## src/rtl/qed_exec_controller_if.sv

```systemverilog
// Handshake bundle between the QED exec controller, the fetch stage and qed_i_cache.
// master = controller side, slave = fetch/queue/checker side.
interface qed_exec_controller_if;
  logic       qed_en;
  logic       IF_stall;
  logic       qic_vld_out;
  logic       dup_req;
  logic       exec_dup;
  logic       qed_ready;
  logic [6:0] pending_cnt;
  logic [1:0] qed_state;

  modport master (
    input  qed_en, IF_stall, qic_vld_out, dup_req,
    output exec_dup, qed_ready, pending_cnt, qed_state
  );

  modport slave (
    output qed_en, IF_stall, qic_vld_out, dup_req,
    input  exec_dup, qed_ready, pending_cnt, qed_state
  );
endinterface

```

## src/rtl/qed_exec_controller.sv

```systemverilog
// Batches QED originals/duplicates via exec_dup and strobes qed_ready after a fixed drain.
// All outputs registered (1-cycle latency); stalled fetch cycles freeze the occupancy mirror.
module qed_exec_controller #(
  parameter int MAX_BATCH  = 64,
  parameter int PIPE_DEPTH = 5
) (
  input logic                   clk,
  input logic                   rst,
  qed_exec_controller_if.master bus
);

  typedef enum logic [1:0] {
    IDLE  = 2'b00,
    ORIG  = 2'b01,
    DUP   = 2'b10,
    DRAIN = 2'b11
  } state_t;

  localparam logic [7:0] MAX_B      = 8'(MAX_BATCH);
  localparam logic [3:0] DRAIN_LAST = 4'(PIPE_DEPTH - 1);

  state_t     state, state_nxt;
  logic [6:0] pend, pend_nxt;
  logic [3:0] drain, drain_nxt;
  logic       exec_dup_q;
  logic       ready_q, ready_nxt;
  logic       ins, del;
  logic [7:0] next_cnt;

  // The queue never moves on a stalled fetch cycle, so neither does the mirror.
  assign ins = bus.qic_vld_out & ~exec_dup_q & ~bus.IF_stall;
  assign del = bus.qic_vld_out &  exec_dup_q & ~bus.IF_stall;

  always_comb begin
    state_nxt = state;
    pend_nxt  = pend;
    drain_nxt = drain;
    next_cnt  = {1'b0, pend} + {7'd0, ins};

    case (state)
      IDLE: begin
        drain_nxt = 4'd0;
        if (bus.qed_en) state_nxt = ORIG;
      end

      ORIG: begin
        pend_nxt = next_cnt[6:0];
        if (next_cnt == MAX_B) begin
          state_nxt = DUP;
        end else if ((bus.dup_req | ~bus.qed_en) && next_cnt != 8'd0) begin
          state_nxt = DUP;
        end else if (!bus.qed_en) begin
          state_nxt = IDLE;
        end
      end

      DUP: begin
        // qed_en and dup_req are deliberately ignored: a started batch always completes.
        if (del) begin
          pend_nxt = pend - 7'd1;
          if (pend == 7'd1) begin
            state_nxt = DRAIN;
            drain_nxt = 4'd0;
          end
        end
      end

      DRAIN: begin
        if (drain == DRAIN_LAST) begin
          state_nxt = bus.qed_en ? ORIG : IDLE;
          drain_nxt = 4'd0;
        end else begin
          drain_nxt = drain + 4'd1;
        end
      end

      default: state_nxt = IDLE;
    endcase

    // Strobe occupies the final DRAIN cycle, so it is decided one edge ahead.
    ready_nxt = (state_nxt == DRAIN) && (drain_nxt == DRAIN_LAST);
  end

  always_ff @(posedge clk) begin
    if (rst) begin
      state      <= IDLE;
      pend       <= 7'd0;
      drain      <= 4'd0;
      exec_dup_q <= 1'b0;
      ready_q    <= 1'b0;
    end else begin
      state      <= state_nxt;
      pend       <= pend_nxt;
      drain      <= drain_nxt;
      exec_dup_q <= (state_nxt == DUP);
      ready_q    <= ready_nxt;
    end
  end

  assign bus.exec_dup    = exec_dup_q;
  assign bus.qed_ready   = ready_q;
  assign bus.pending_cnt = pend;
  assign bus.qed_state   = state;

endmodule

```

## src/flat_wrapper.sv

```systemverilog
// flat-port wrapper written by rule: the top's interface ports become plain ports
module qed_exec_controller_flat 
#(
  parameter int MAX_BATCH  = 64,
  parameter int PIPE_DEPTH = 5
)
  (clk, rst, bus_qed_en, bus_IF_stall, bus_qic_vld_out, bus_dup_req, bus_exec_dup, bus_qed_ready, bus_pending_cnt, bus_qed_state);
  qed_exec_controller_if bus_i ();
  input logic clk;
  input logic rst;
  input wire logic [$bits(bus_i.qed_en)-1:0] bus_qed_en;
  input wire logic [$bits(bus_i.IF_stall)-1:0] bus_IF_stall;
  input wire logic [$bits(bus_i.qic_vld_out)-1:0] bus_qic_vld_out;
  input wire logic [$bits(bus_i.dup_req)-1:0] bus_dup_req;
  output wire logic [$bits(bus_i.exec_dup)-1:0] bus_exec_dup;
  output wire logic [$bits(bus_i.qed_ready)-1:0] bus_qed_ready;
  output wire logic [$bits(bus_i.pending_cnt)-1:0] bus_pending_cnt;
  output wire logic [$bits(bus_i.qed_state)-1:0] bus_qed_state;
  assign bus_i.qed_en = bus_qed_en;
  assign bus_i.IF_stall = bus_IF_stall;
  assign bus_i.qic_vld_out = bus_qic_vld_out;
  assign bus_i.dup_req = bus_dup_req;
  assign bus_exec_dup = bus_i.exec_dup;
  assign bus_qed_ready = bus_i.qed_ready;
  assign bus_pending_cnt = bus_i.pending_cnt;
  assign bus_qed_state = bus_i.qed_state;
  qed_exec_controller #(.MAX_BATCH(MAX_BATCH), .PIPE_DEPTH(PIPE_DEPTH)) u_core (.clk(clk), .rst(rst), .bus(bus_i));
endmodule
```

## config.mk

```make
export PLATFORM = asap7
export DESIGN_NAME = qed_exec_controller_flat
export DESIGN_NICKNAME = d
export VERILOG_FILES = /design/src/rtl/qed_exec_controller_if.sv /design/src/rtl/qed_exec_controller.sv /design/src/flat_wrapper.sv
export SDC_FILE = /design/constraint.sdc
export NUM_CORES = 1
export LEC_CHECK = 0
export BUFFER_PORTS_ARGS = -buffer_cell BUFx2_ASAP7_75t_R
export CORE_AREA = 2.5 2.5 8.4 10.8
export CORNER = WC
export DETAILED_ROUTE_END_ITERATION = 10
export DIE_AREA = 0 0 10.9 13.3
export GPL_TIMING_DRIVEN = 0
export PLACE_DENSITY = 0.53
export SYNTH_ARGS = -nofsm -noshare
export SYNTH_HDL_FRONTEND = slang
export SYNTH_SLANG_ARGS = --single-unit
```

## constraint.sdc

```tcl
# times in ps, capacitances in fF
create_clock -name clk -period 590 [get_ports clk]
set_clock_uncertainty 15 [all_clocks]
set_input_delay 59 -clock clk [delete_from_list [all_inputs] [get_ports clk]]
set_output_delay 59 -clock clk [all_outputs]
set_load 1 [all_outputs]
```

== Word level (Yosys, flattened, before mapping) ==
Index checks and enable logic that the tools add are counted.

* Register bits after elaboration: 15
* Logic and storage cells: 47
* Output and inout port bits: 11
* Input port bits: 6

* Add/sub/neg operators: 3
* Reductions and logical operators: 6
* Mux-type cells: 15
* Bitwise logic cells: 8
* Equal/unequal tests: 10

{| class="wikitable"
|+ Operators by type and width
! kind !! number
|-
| $mux 2 || 7
|-
| $pmux 7 s2 || 1
|-
| $mux 4 || 3
|-
| $pmux 4 s3 || 1
|-
| $add 7x1->8 || 1
|-
| $eq 2x2->1 const B || 4
|-
| $eq 4x3->1 const B || 2
|-
| $eq 8x7->1 const B || 1
|-
| $pmux 2 s4 || 1
|-
| $reduce_bool 8->1 || 1
|-
| $eq 7x1->1 const B || 1
|-
| $mux 7 || 1
|-
| $sub 7x1->7 const B || 1
|-
| $add 4x1->4 const B || 1
|-
| $and 1x1->1 || 4
|-
| $not 1->1 || 3
|-
| $eq 2x1->1 const B || 1
|-
| $logic_and 1x1->1 || 2
|-
| $logic_not 2->1 || 1
|-
| $ne 2x1->1 const B || 1
|-
| $reduce_and 2->1 || 1
|-
| $reduce_bool 2->1 || 1
|-
| $mux 1 || 1
|-
| $or 1x1->1 || 1
|}

== Longest topological paths before layout ==
Gate-level depths: netlist of run 1.

* Depth after elaboration: 11
* Gate-level depth with buffers: 9
* Gate-level depth less buffers: 8

== Worst setup path before layout of run 1 ==
No wires, ideal clock.

* Path type: reg-to-reg
* Start: register u_core.exec_dup_q, in the netlist u_core.bus.exec_dup
* End: register u_core.ready_q, in the netlist u_core.bus.qed_ready
* Arrival time: 473.3 ps
* Period minus slack after synthesis: 517.4 ps
* Slack: 72.6 ps
* Setup time: 29.1 ps
* Path buffers: 0
* Stages on the path, launching flop included: 9
* Required time: 545.9 ps
* Path through: DFFHQNx1 -> INVx4 -> OR5x1 -> OR4x1 -> OA21x2 -> OA21x2 -> OA22x2 -> INVx4 -> AND3x2

* Longest elaborated chain between the ends: 11
* Elaborated cells on any way between the ends: 18
* Classes of those cells: add/sub (1); eq/ne (3); mux (6); bitwise (5); reduce/logical (3)

{| class="wikitable"
|+ Ends and longest elaborated chain
! item !! RTL line !! source
|-
| start: declaration || qed_exec_controller.sv:25 || <nowiki>logic exec_dup_q;</nowiki>
|-
| start signal: assignment || qed_exec_controller.sv:95 || <nowiki>exec_dup_q <= (state_nxt == DUP);</nowiki>
|-
| $not 1->1 || qed_exec_controller.sv:31 || <nowiki>assign ins = bus.qic_vld_out & ~exec_dup_q & ~bus.IF_stall;</nowiki>
|-
| $and 1x1->1 (2 in series) || qed_exec_controller.sv:31 ||
|-
| $add 7x1->8 || qed_exec_controller.sv:38 || <nowiki>next_cnt = {1'b0, pend} + {7'd0, ins};</nowiki>
|-
| $reduce_bool 8->1 || qed_exec_controller.sv:50 || <nowiki>end else if ((bus.dup_req | ~bus.qed_en) && next_cnt != 8'd0) begin</nowiki>
|-
| $logic_and 1x1->1 || qed_exec_controller.sv:50 ||
|-
| $mux 2 || qed_exec_controller.sv:50 ||
|-
| $mux 2 || qed_exec_controller.sv:48 || <nowiki>if (next_cnt == MAX_B) begin</nowiki>
|-
| $pmux 2 s4 || qed_exec_controller.sv:40 || <nowiki>case (state)</nowiki>
|-
| $eq 2x2->1 || qed_exec_controller.sv:81 || <nowiki>ready_nxt = (state_nxt == DRAIN) && (drain_nxt == DRAIN_LAST);</nowiki>
|-
| $logic_and 1x1->1 (*) || qed_exec_controller.sv:81 ||
|-
| end signal: assignment || qed_exec_controller.sv:96 || <nowiki>ready_q <= ready_nxt;</nowiki>
|-
| end: declaration || qed_exec_controller.sv:26 || <nowiki>logic ready_q, ready_nxt;</nowiki>
|}

Every way passes the cells marked *; elsewhere a longest branch is shown, timed or not.
A chain may end at the register's enable or synchronous reset.

== Final worst setup path of run 1 ==
Ends and elaborated chain as after synthesis.

==> impl_results.md, run 1 <==
* Drt pass-1 iters at 2
* CP required at 619 ps
* Yosys Warn Count at 1
* End-of-flow core utilization at 40.5%
* Vias per inst at 5.61
* Top_reg_cell synth: DFFHQNx1
* Die ar. at 145 sq um
* Clock sink count at 15
* Clock root cell: BUFx2
* Die Y at 13.3 um
* Die width at 10.9 um
* Critical Path Start: u_core.bus.exec_dup$_SDFF_PP0_
* H-tree Lvls at 1
* Slew Viols, Final at 0
* Hold path start: rst
* Number of hold buffers added after cts at 0
* Dominant cell type by area after synthesis: DFFHQNx1
* Wire per inst at 1.56 um
* Worst VDD drop at 1.19 mV
* Syn Inst Count at 139
* Minimum clock period at 552 ps
* CP Max Fanout at 5
* Iter 0 DRT Violations at 22
* Setup TNS at 0 ps
* CTS tree: built
* Post-CTS Setup Bufs at 0
* Crit path kind: reg2reg
* # placed instances at 215
* Worst hold margin at 2.28 ps
* Endpoints failing setup at 0
* DR top layer: M5
* Max frequency at 1810 MHz
* Cell row count at 30
* First-pass GRT wire length at 563 um
* M2 wire length at 124 um
* Routability-driven placement congestion ratio at 0.475
* Routed WL at 342 um
* Largest net degree at the start of global routing at 11
* Antenna-violating nets left at 0
* Power, Total at 60.7 uW
* Worst path bufs/invs at 2
* Area growth syn-to-layout at 20.1%
* Hold crit path type: in2reg
* Ranking of synthesized cells by area: DFFHQNx1, OR3x1, INVx1
* Buffers added on ports at 16
* Core box area at 47.2 sq um
* Residual DRC at 0
* Ports at 17
* Netlist Area Pre-Place at 15.9 sq um
* Share of cells above drive strength 1 at 37.7%
* HPWL Detailed at 275 um
* Tightest Pin Transition at 105 ps
* Worst Setup Start Kind: register
* Crit-path slowest cell: DFFHQNx1
* Nets at 166
* Starting density of the core at 33.7%
* Fraction of registers with async set/reset at 0%
* Crit path DAT at 581 ps
* Seq. cell area at 4.37 sq um
* Post-synthesis sequential area ratio at 27.5%
* Total power per unit cell area at 3170 mW/mm^2
* Post-synth top area share at 27.5%
* Syn nets at 145
* Max Buffers Root-to-Sink at 2
* R2R Path Start: u_core.bus.exec_dup$_SDFF_PP0_
* Global route overflow at 0
* Static Leak at 0.267 uW
* TritonCTS Buffers at 3
* Syn_area_per_cell at 0.115 sq um
* Total global-route track usage at 2.92%
* Final worst-path cycle share at 93.5%
* PostCTS Resize Cnt at 0
* Seq cells post-synth at 15
* Filler Cells Inserted at 260
* Max stage delay on crit path at 114 ps
* Crit end category: register
* Antenna cells at 0
* RSZ-0062 raised after global routing: false
* Clock transition at path regs at 44 ps
* Worst path cell trace: INVx4, OR5x1, OR4x1, OA21x2, OA21x2, OA22x2, INVx4, AND3x2
* Unique masters post-synth at 30
* WL M4 at 30 um
* Vias in the first global route at 1229
* Slew HR at 67.2%
* Area of the multi-input gates at 9.37 sq um
* Worst-Skew Late Latency at 64 ps
* M3 wirelength from detailed routing at 175 um
* Crit path max-delay family: simple AND/OR/NAND/NOR gates
* Final Hold Vio Count at 0
* Via count at 1228
* Status: finished, final reports clean
* Final cell count without fillers at 219
* Max Cap Viol at 0
-- per-stage QoR --
step | cell area [sq um] | setup slack, ps
6_report | 19.1 | 38.3
3_3_place_gp | 18.8 | 49.2
4_1_cts | 19.1 | 40.8
2_1_floorplan | 15.9 | 72.6
5_1_grt | 19.1 | 28.2
3_5_place_dp | 18.8 | 48.5
-- cells by family (layout without fill, tap and decap cells) --
family / Yosys count / count (layout) / share of synthesized area (%)
xor gates and xnor gates: 4 / 4 / 4.03
buffers and inverters: 32 / 52 / 13.6
and+or+nand+nor: 53 / 53 / 30.4
DFF: 15 / 15 / 27.5
AOI/OAI and AO/OA: 35 / 35 / 24.5
-- final cells by class --
cell class	count	share of cell area [%]
Sequential cell	15	22.9
Multi-Input combinational cell	92	49.0
Timing Repair Buffer	16	6.10
Inverter	23	5.95
Clock buffer	4	1.52
Buffer	9	5.41
Tap cell	60	9.15
-- per-layer routing --
| metal | track usage, % | vias to the layer above |
|---|---|---|
| M1 | - | 516 |
| M2 | 5.37 | 658 |
| M3 | 6.35 | 43 |
| M4 | 1.33 | 11 |
| M5 | 1.00 | 0 |
| M6 | 0 | 0 |
| M7 | 0 | - |
-- path summary, 6_finish.rpt --
check             cells past startpoint  slack, ps                                     end
setup reg to reg                      8         38         u_core.bus.qed_ready$_SDFF_PP0_
hold / removal                        2          2  u_core.bus.pending_cnt[2]$_SDFFE_PP0P_
setup / recovery                      8         38         u_core.bus.qed_ready$_SDFF_PP0_
hold reg to reg                       2         93  u_core.bus.pending_cnt[6]$_SDFFE_PP0P_
-- worst reg2reg max path, stage by stage, from the launching register on --
cell,delay [ps]
DFFHQNx1,114
INVx4,24
OR5x1,95
OR4x1,90
OA21x2,50
OA21x2,39
OA22x2,52
INVx4,15
AND3x2,39
-- cell usage after synthesis, types with 2 or more instances --
cell,n
AND2x2,8
AND3x1,4
AND4x1,6
AO21x1,9
AO32x1,4
AOI21x1,3
BUFx2,5
BUFx6f,2
DFFHQNx1,15
INVx1,20
INVx4,3
NAND2x1,7
NOR2x1,7
OA211x2,3
OA21x2,8
OAI21x1,4
OR2x2,3
OR3x1,12
OR4x1,3
XNOR2x2,3
-- state kept, by name (all words and copies together) (netlist names) --
signal,count
u_core.bus.qed_ready,1
u_core.bus.pending_cnt,7
u_core.bus.exec_dup,1
u_core.drain,4
u_core.bus.qed_state,2
-- cells in the final DEF (no fill, tap or decap), drive strengths merged, types with 4 or more instances in the layout --
cell type | netlist | routed
BUF | 9 | 29
NAND2 | 7 | 7
OA21 | 8 | 8
AND4 | 6 | 6
DFFHQN | 15 | 15
OR3 | 12 | 12
OAI21 | 4 | 4
NOR2 | 7 | 7
AND3 | 5 | 5
AO32 | 4 | 4
AND2 | 8 | 8
AO21 | 9 | 9
INV | 23 | 23
-- report_power, final --
part	switching [uW]	leakage, uW	internal, uW
combinational	10.7	0.225	10.2
clock	7.74	0.00377	5.36
sequential	1.09	0.0384	25.4
Power figures use the tool's default switching activity.
==> run 2: changes to the inputs <==
--- a/config.mk
+++ b/config.mk
@@ -11,6 +11,7 @@
 export DETAILED_ROUTE_END_ITERATION = 10
 export DIE_AREA = 0 0 10.9 13.3
 export GPL_TIMING_DRIVEN = 0
+export HOLD_SLACK_MARGIN = 6.0
 export PLACE_DENSITY = 0.53
 export SYNTH_ARGS = -nofsm -noshare
 export SYNTH_HDL_FRONTEND = slang
==> impl_results.md, run 2 (synthesis results as in run 1) <==
* Endpoints failing setup at 0 (unchanged)
* Clock root cell: BUFx2
* First-pass GRT wire length at 563 um (unchanged)
* H-tree Lvls at 1 (unchanged)
* R2R Path End: u_core.bus.qed_ready$_SDFF_PP0_
* Area growth syn-to-layout at 20.6%
* Wire per inst at 1.55 um (-0.75%)
* Via count at 1228 (unchanged)
* Clock transition at path regs at 44 ps (about the same)
* Max Buffers Root-to-Sink at 2 (unchanged)
* Max stage delay on crit path at 113 ps (about the same)
* Total global-route track usage at 2.91% (-0.0047 points)
* Crit path max-delay family: simple AND/OR/NAND/NOR gates
* Worst path bufs/invs at 2 (unchanged)
* HPWL Detailed at 275 um (unchanged)
* Reg2Reg Setup Slack at 40 ps (about the same)
* Max Cap Viol at 0 (unchanged)
* Static Leak at 0.268 uW (+0.35%)
* Die ar. at 145 sq um (unchanged)
* Vias in the first global route at 1242 (+1.1%)
* CP Depth at 8 (unchanged)
* Slew Viols, Final at 0 (unchanged)
* Vias per inst at 5.58 (-0.45%)
* Worst Setup Start Kind: register
* Antenna-violating nets left at 0 (unchanged)
* Starting density of the core at 33.7% (unchanged)
* Routed WL at 341 um (-0.29%)
* Critical Path Start: u_core.bus.exec_dup$_SDFF_PP0_
* Crit end category: register
* Share of cells above drive strength 1 at 38.1% (+0.39 points)
* Minimum clock period at 550 ps (-1.32 ps)
* CP required at 620 ps (about the same)
* # placed instances at 215 (unchanged)
* CP Max Fanout at 5 (unchanged)
* Commonest non-fill, non-tap cell in the layout: BUFx2
* Buffers added on ports at 16 (unchanged)
* Largest net degree at the start of global routing at 11 (unchanged)
* Max frequency at 1820 MHz (+0.24%)
* Drt pass-1 iters at 2 (unchanged)
* GR peak layer: M3
* Hold crit path type: in2reg
* Setup crit end: u_core.bus.qed_ready$_SDFF_PP0_
* Slew HR at 67.0% (-0.23 points)
* Crit path kind: reg2reg
* Antenna cells at 0 (unchanged)
* Crit-path slowest cell: DFFHQNx1
* Worst VDD drop at 1.19 mV (about the same)
* CTS tree: built
* Nets at 167 (+0.60%)
* Die width at 10.9 um (unchanged)
* Final Hold Vio Count at 0 (unchanged)
* Iter 0 DRT Violations at 12 (-45%)
* Status: finished, final reports clean
* Die Y at 13.3 um (unchanged)
* Worst-Skew Late Latency at 64 ps (about the same)
* Ports at 17 (unchanged)
* R2R cell count at 8 (unchanged)
* Number of flip-flops under the largest register name at 7 (unchanged)
* Most frequent cells in the layout: BUFx2, INVx1, DFFHQNx1
* Setup TNS at 0 ps (unchanged)
* Clock sink count at 15 (unchanged)
* PostCTS Resize Cnt at 0 (unchanged)
* Total power per unit cell area at 3160 mW/mm^2 (-0.31%)
* RSZ-0062 raised after global routing: false
* M3 GRT Util at 6.35% (unchanged)
* TritonCTS Buffers at 3 (unchanged)
* Cell row count at 30 (unchanged)
* Crit path DAT at 580 ps (about the same)
* GR Layer Usage M2 at 5.30% (-0.071 points)
* Filler Cells Inserted at 260 (unchanged)
* Number of hold buffers added after cts at 1 (+1)
* Grt M4 use at 1.39% (+0.054 points)
* R2R Path Start: u_core.bus.exec_dup$_SDFF_PP0_
* Worst path cell trace: INVx4, OR5x1, OR4x1, OA21x2, OA21x2, OA22x2, INVx4, AND3x2
* Final cell count without fillers at 220 (+0.46%)
* Tightest Pin Transition at 106 ps (+0.750 ps)
* Global route overflow at 0 (unchanged)
* Placed cell area at 18.8 sq um (unchanged)
* Core box area at 47.2 sq um (unchanged)
* Residual DRC at 0 (unchanged)
* Final worst-path cycle share at 93.3% (-0.22 points)
* Cell area after layout at 19.2 sq um (+0.38%)
* Routability-driven placement congestion ratio at 0.475 (unchanged)
* Post-CTS Setup Bufs at 0 (unchanged)
[run 2: cell count changes in the layout (fill, tap and decap cells not counted), sizes merged]
| cell | before | now |
|---|---|---|
| BUF | 29 | 30 |
[run 2: through the flow]
stage | setup slack, ps | util [%] | hold slack, ps | total power (uW)
3_3_place_gp | 49.2 | 39.9 | 79.4 | 48.5
2_1_floorplan | 72.6 | - | 38.9 | 44.7
4_1_cts | 40.8 | 40.6 | 25.5 | 61.1
5_1_grt | 28.8 | 40.6 | 24.8 | 63.3
6_report | 39.6 | 40.6 | 25.4 | 60.7
3_5_place_dp | 48.5 | 39.9 | 80.8 | 48.6
[run 2: tightest hold or removal path, stage by stage]
cell,delay [ps]
BUFx2,19
BUFx2,33
NOR2x1,20
[run 2: layout make-up]
type                       instances  area, sq um  area share, %
buffer                             9         1.04           5.39
clock buffer                       4        0.292           1.52
tap                               60         1.75           9.11
timing repair buffer              17         1.24           6.45
inverter                          23         1.14           5.92
multi-input combinational         92         9.37           48.8
sequential                        15         4.37           22.8
[run 2: power by group]
group,total (uW),switching [uW],internal (uW)
Combinational,21.2,10.7,10.2
Sequential,26.5,1.09,25.4
Clock,13.1,7.70,5.36
[run 2: worst min-delay path by stage]
| stage | start | end | slack [ps] | depth (start not counted) |
|---|---|---|---|---|
| after floorplan | rst | u_core.bus.pending_cnt[2]$_SDFFE_PP0P_ | 39 | 1 |
| after global placement | rst | u_core.bus.pending_cnt[2]$_SDFFE_PP0P_ | 79 | 2 |
| after detailed placement | rst | u_core.bus.pending_cnt[2]$_SDFFE_PP0P_ | 81 | 2 |
| after CTS | rst | u_core.bus.pending_cnt[2]$_SDFFE_PP0P_ | 26 | 3 |
| after global routing | rst | u_core.bus.pending_cnt[2]$_SDFFE_PP0P_ | 25 | 3 |
| final | rst | u_core.bus.pending_cnt[2]$_SDFFE_PP0P_ | 25 | 3 |
[run 2: layer usage]
metal | vias up | wire length [um]
M1 | 518 | -
M2 | 654 | 122
M3 | 45 | 174
M4 | 11 | 31
M5 | 0 | 12
M6 | 0 | 0
M7 | - | 0
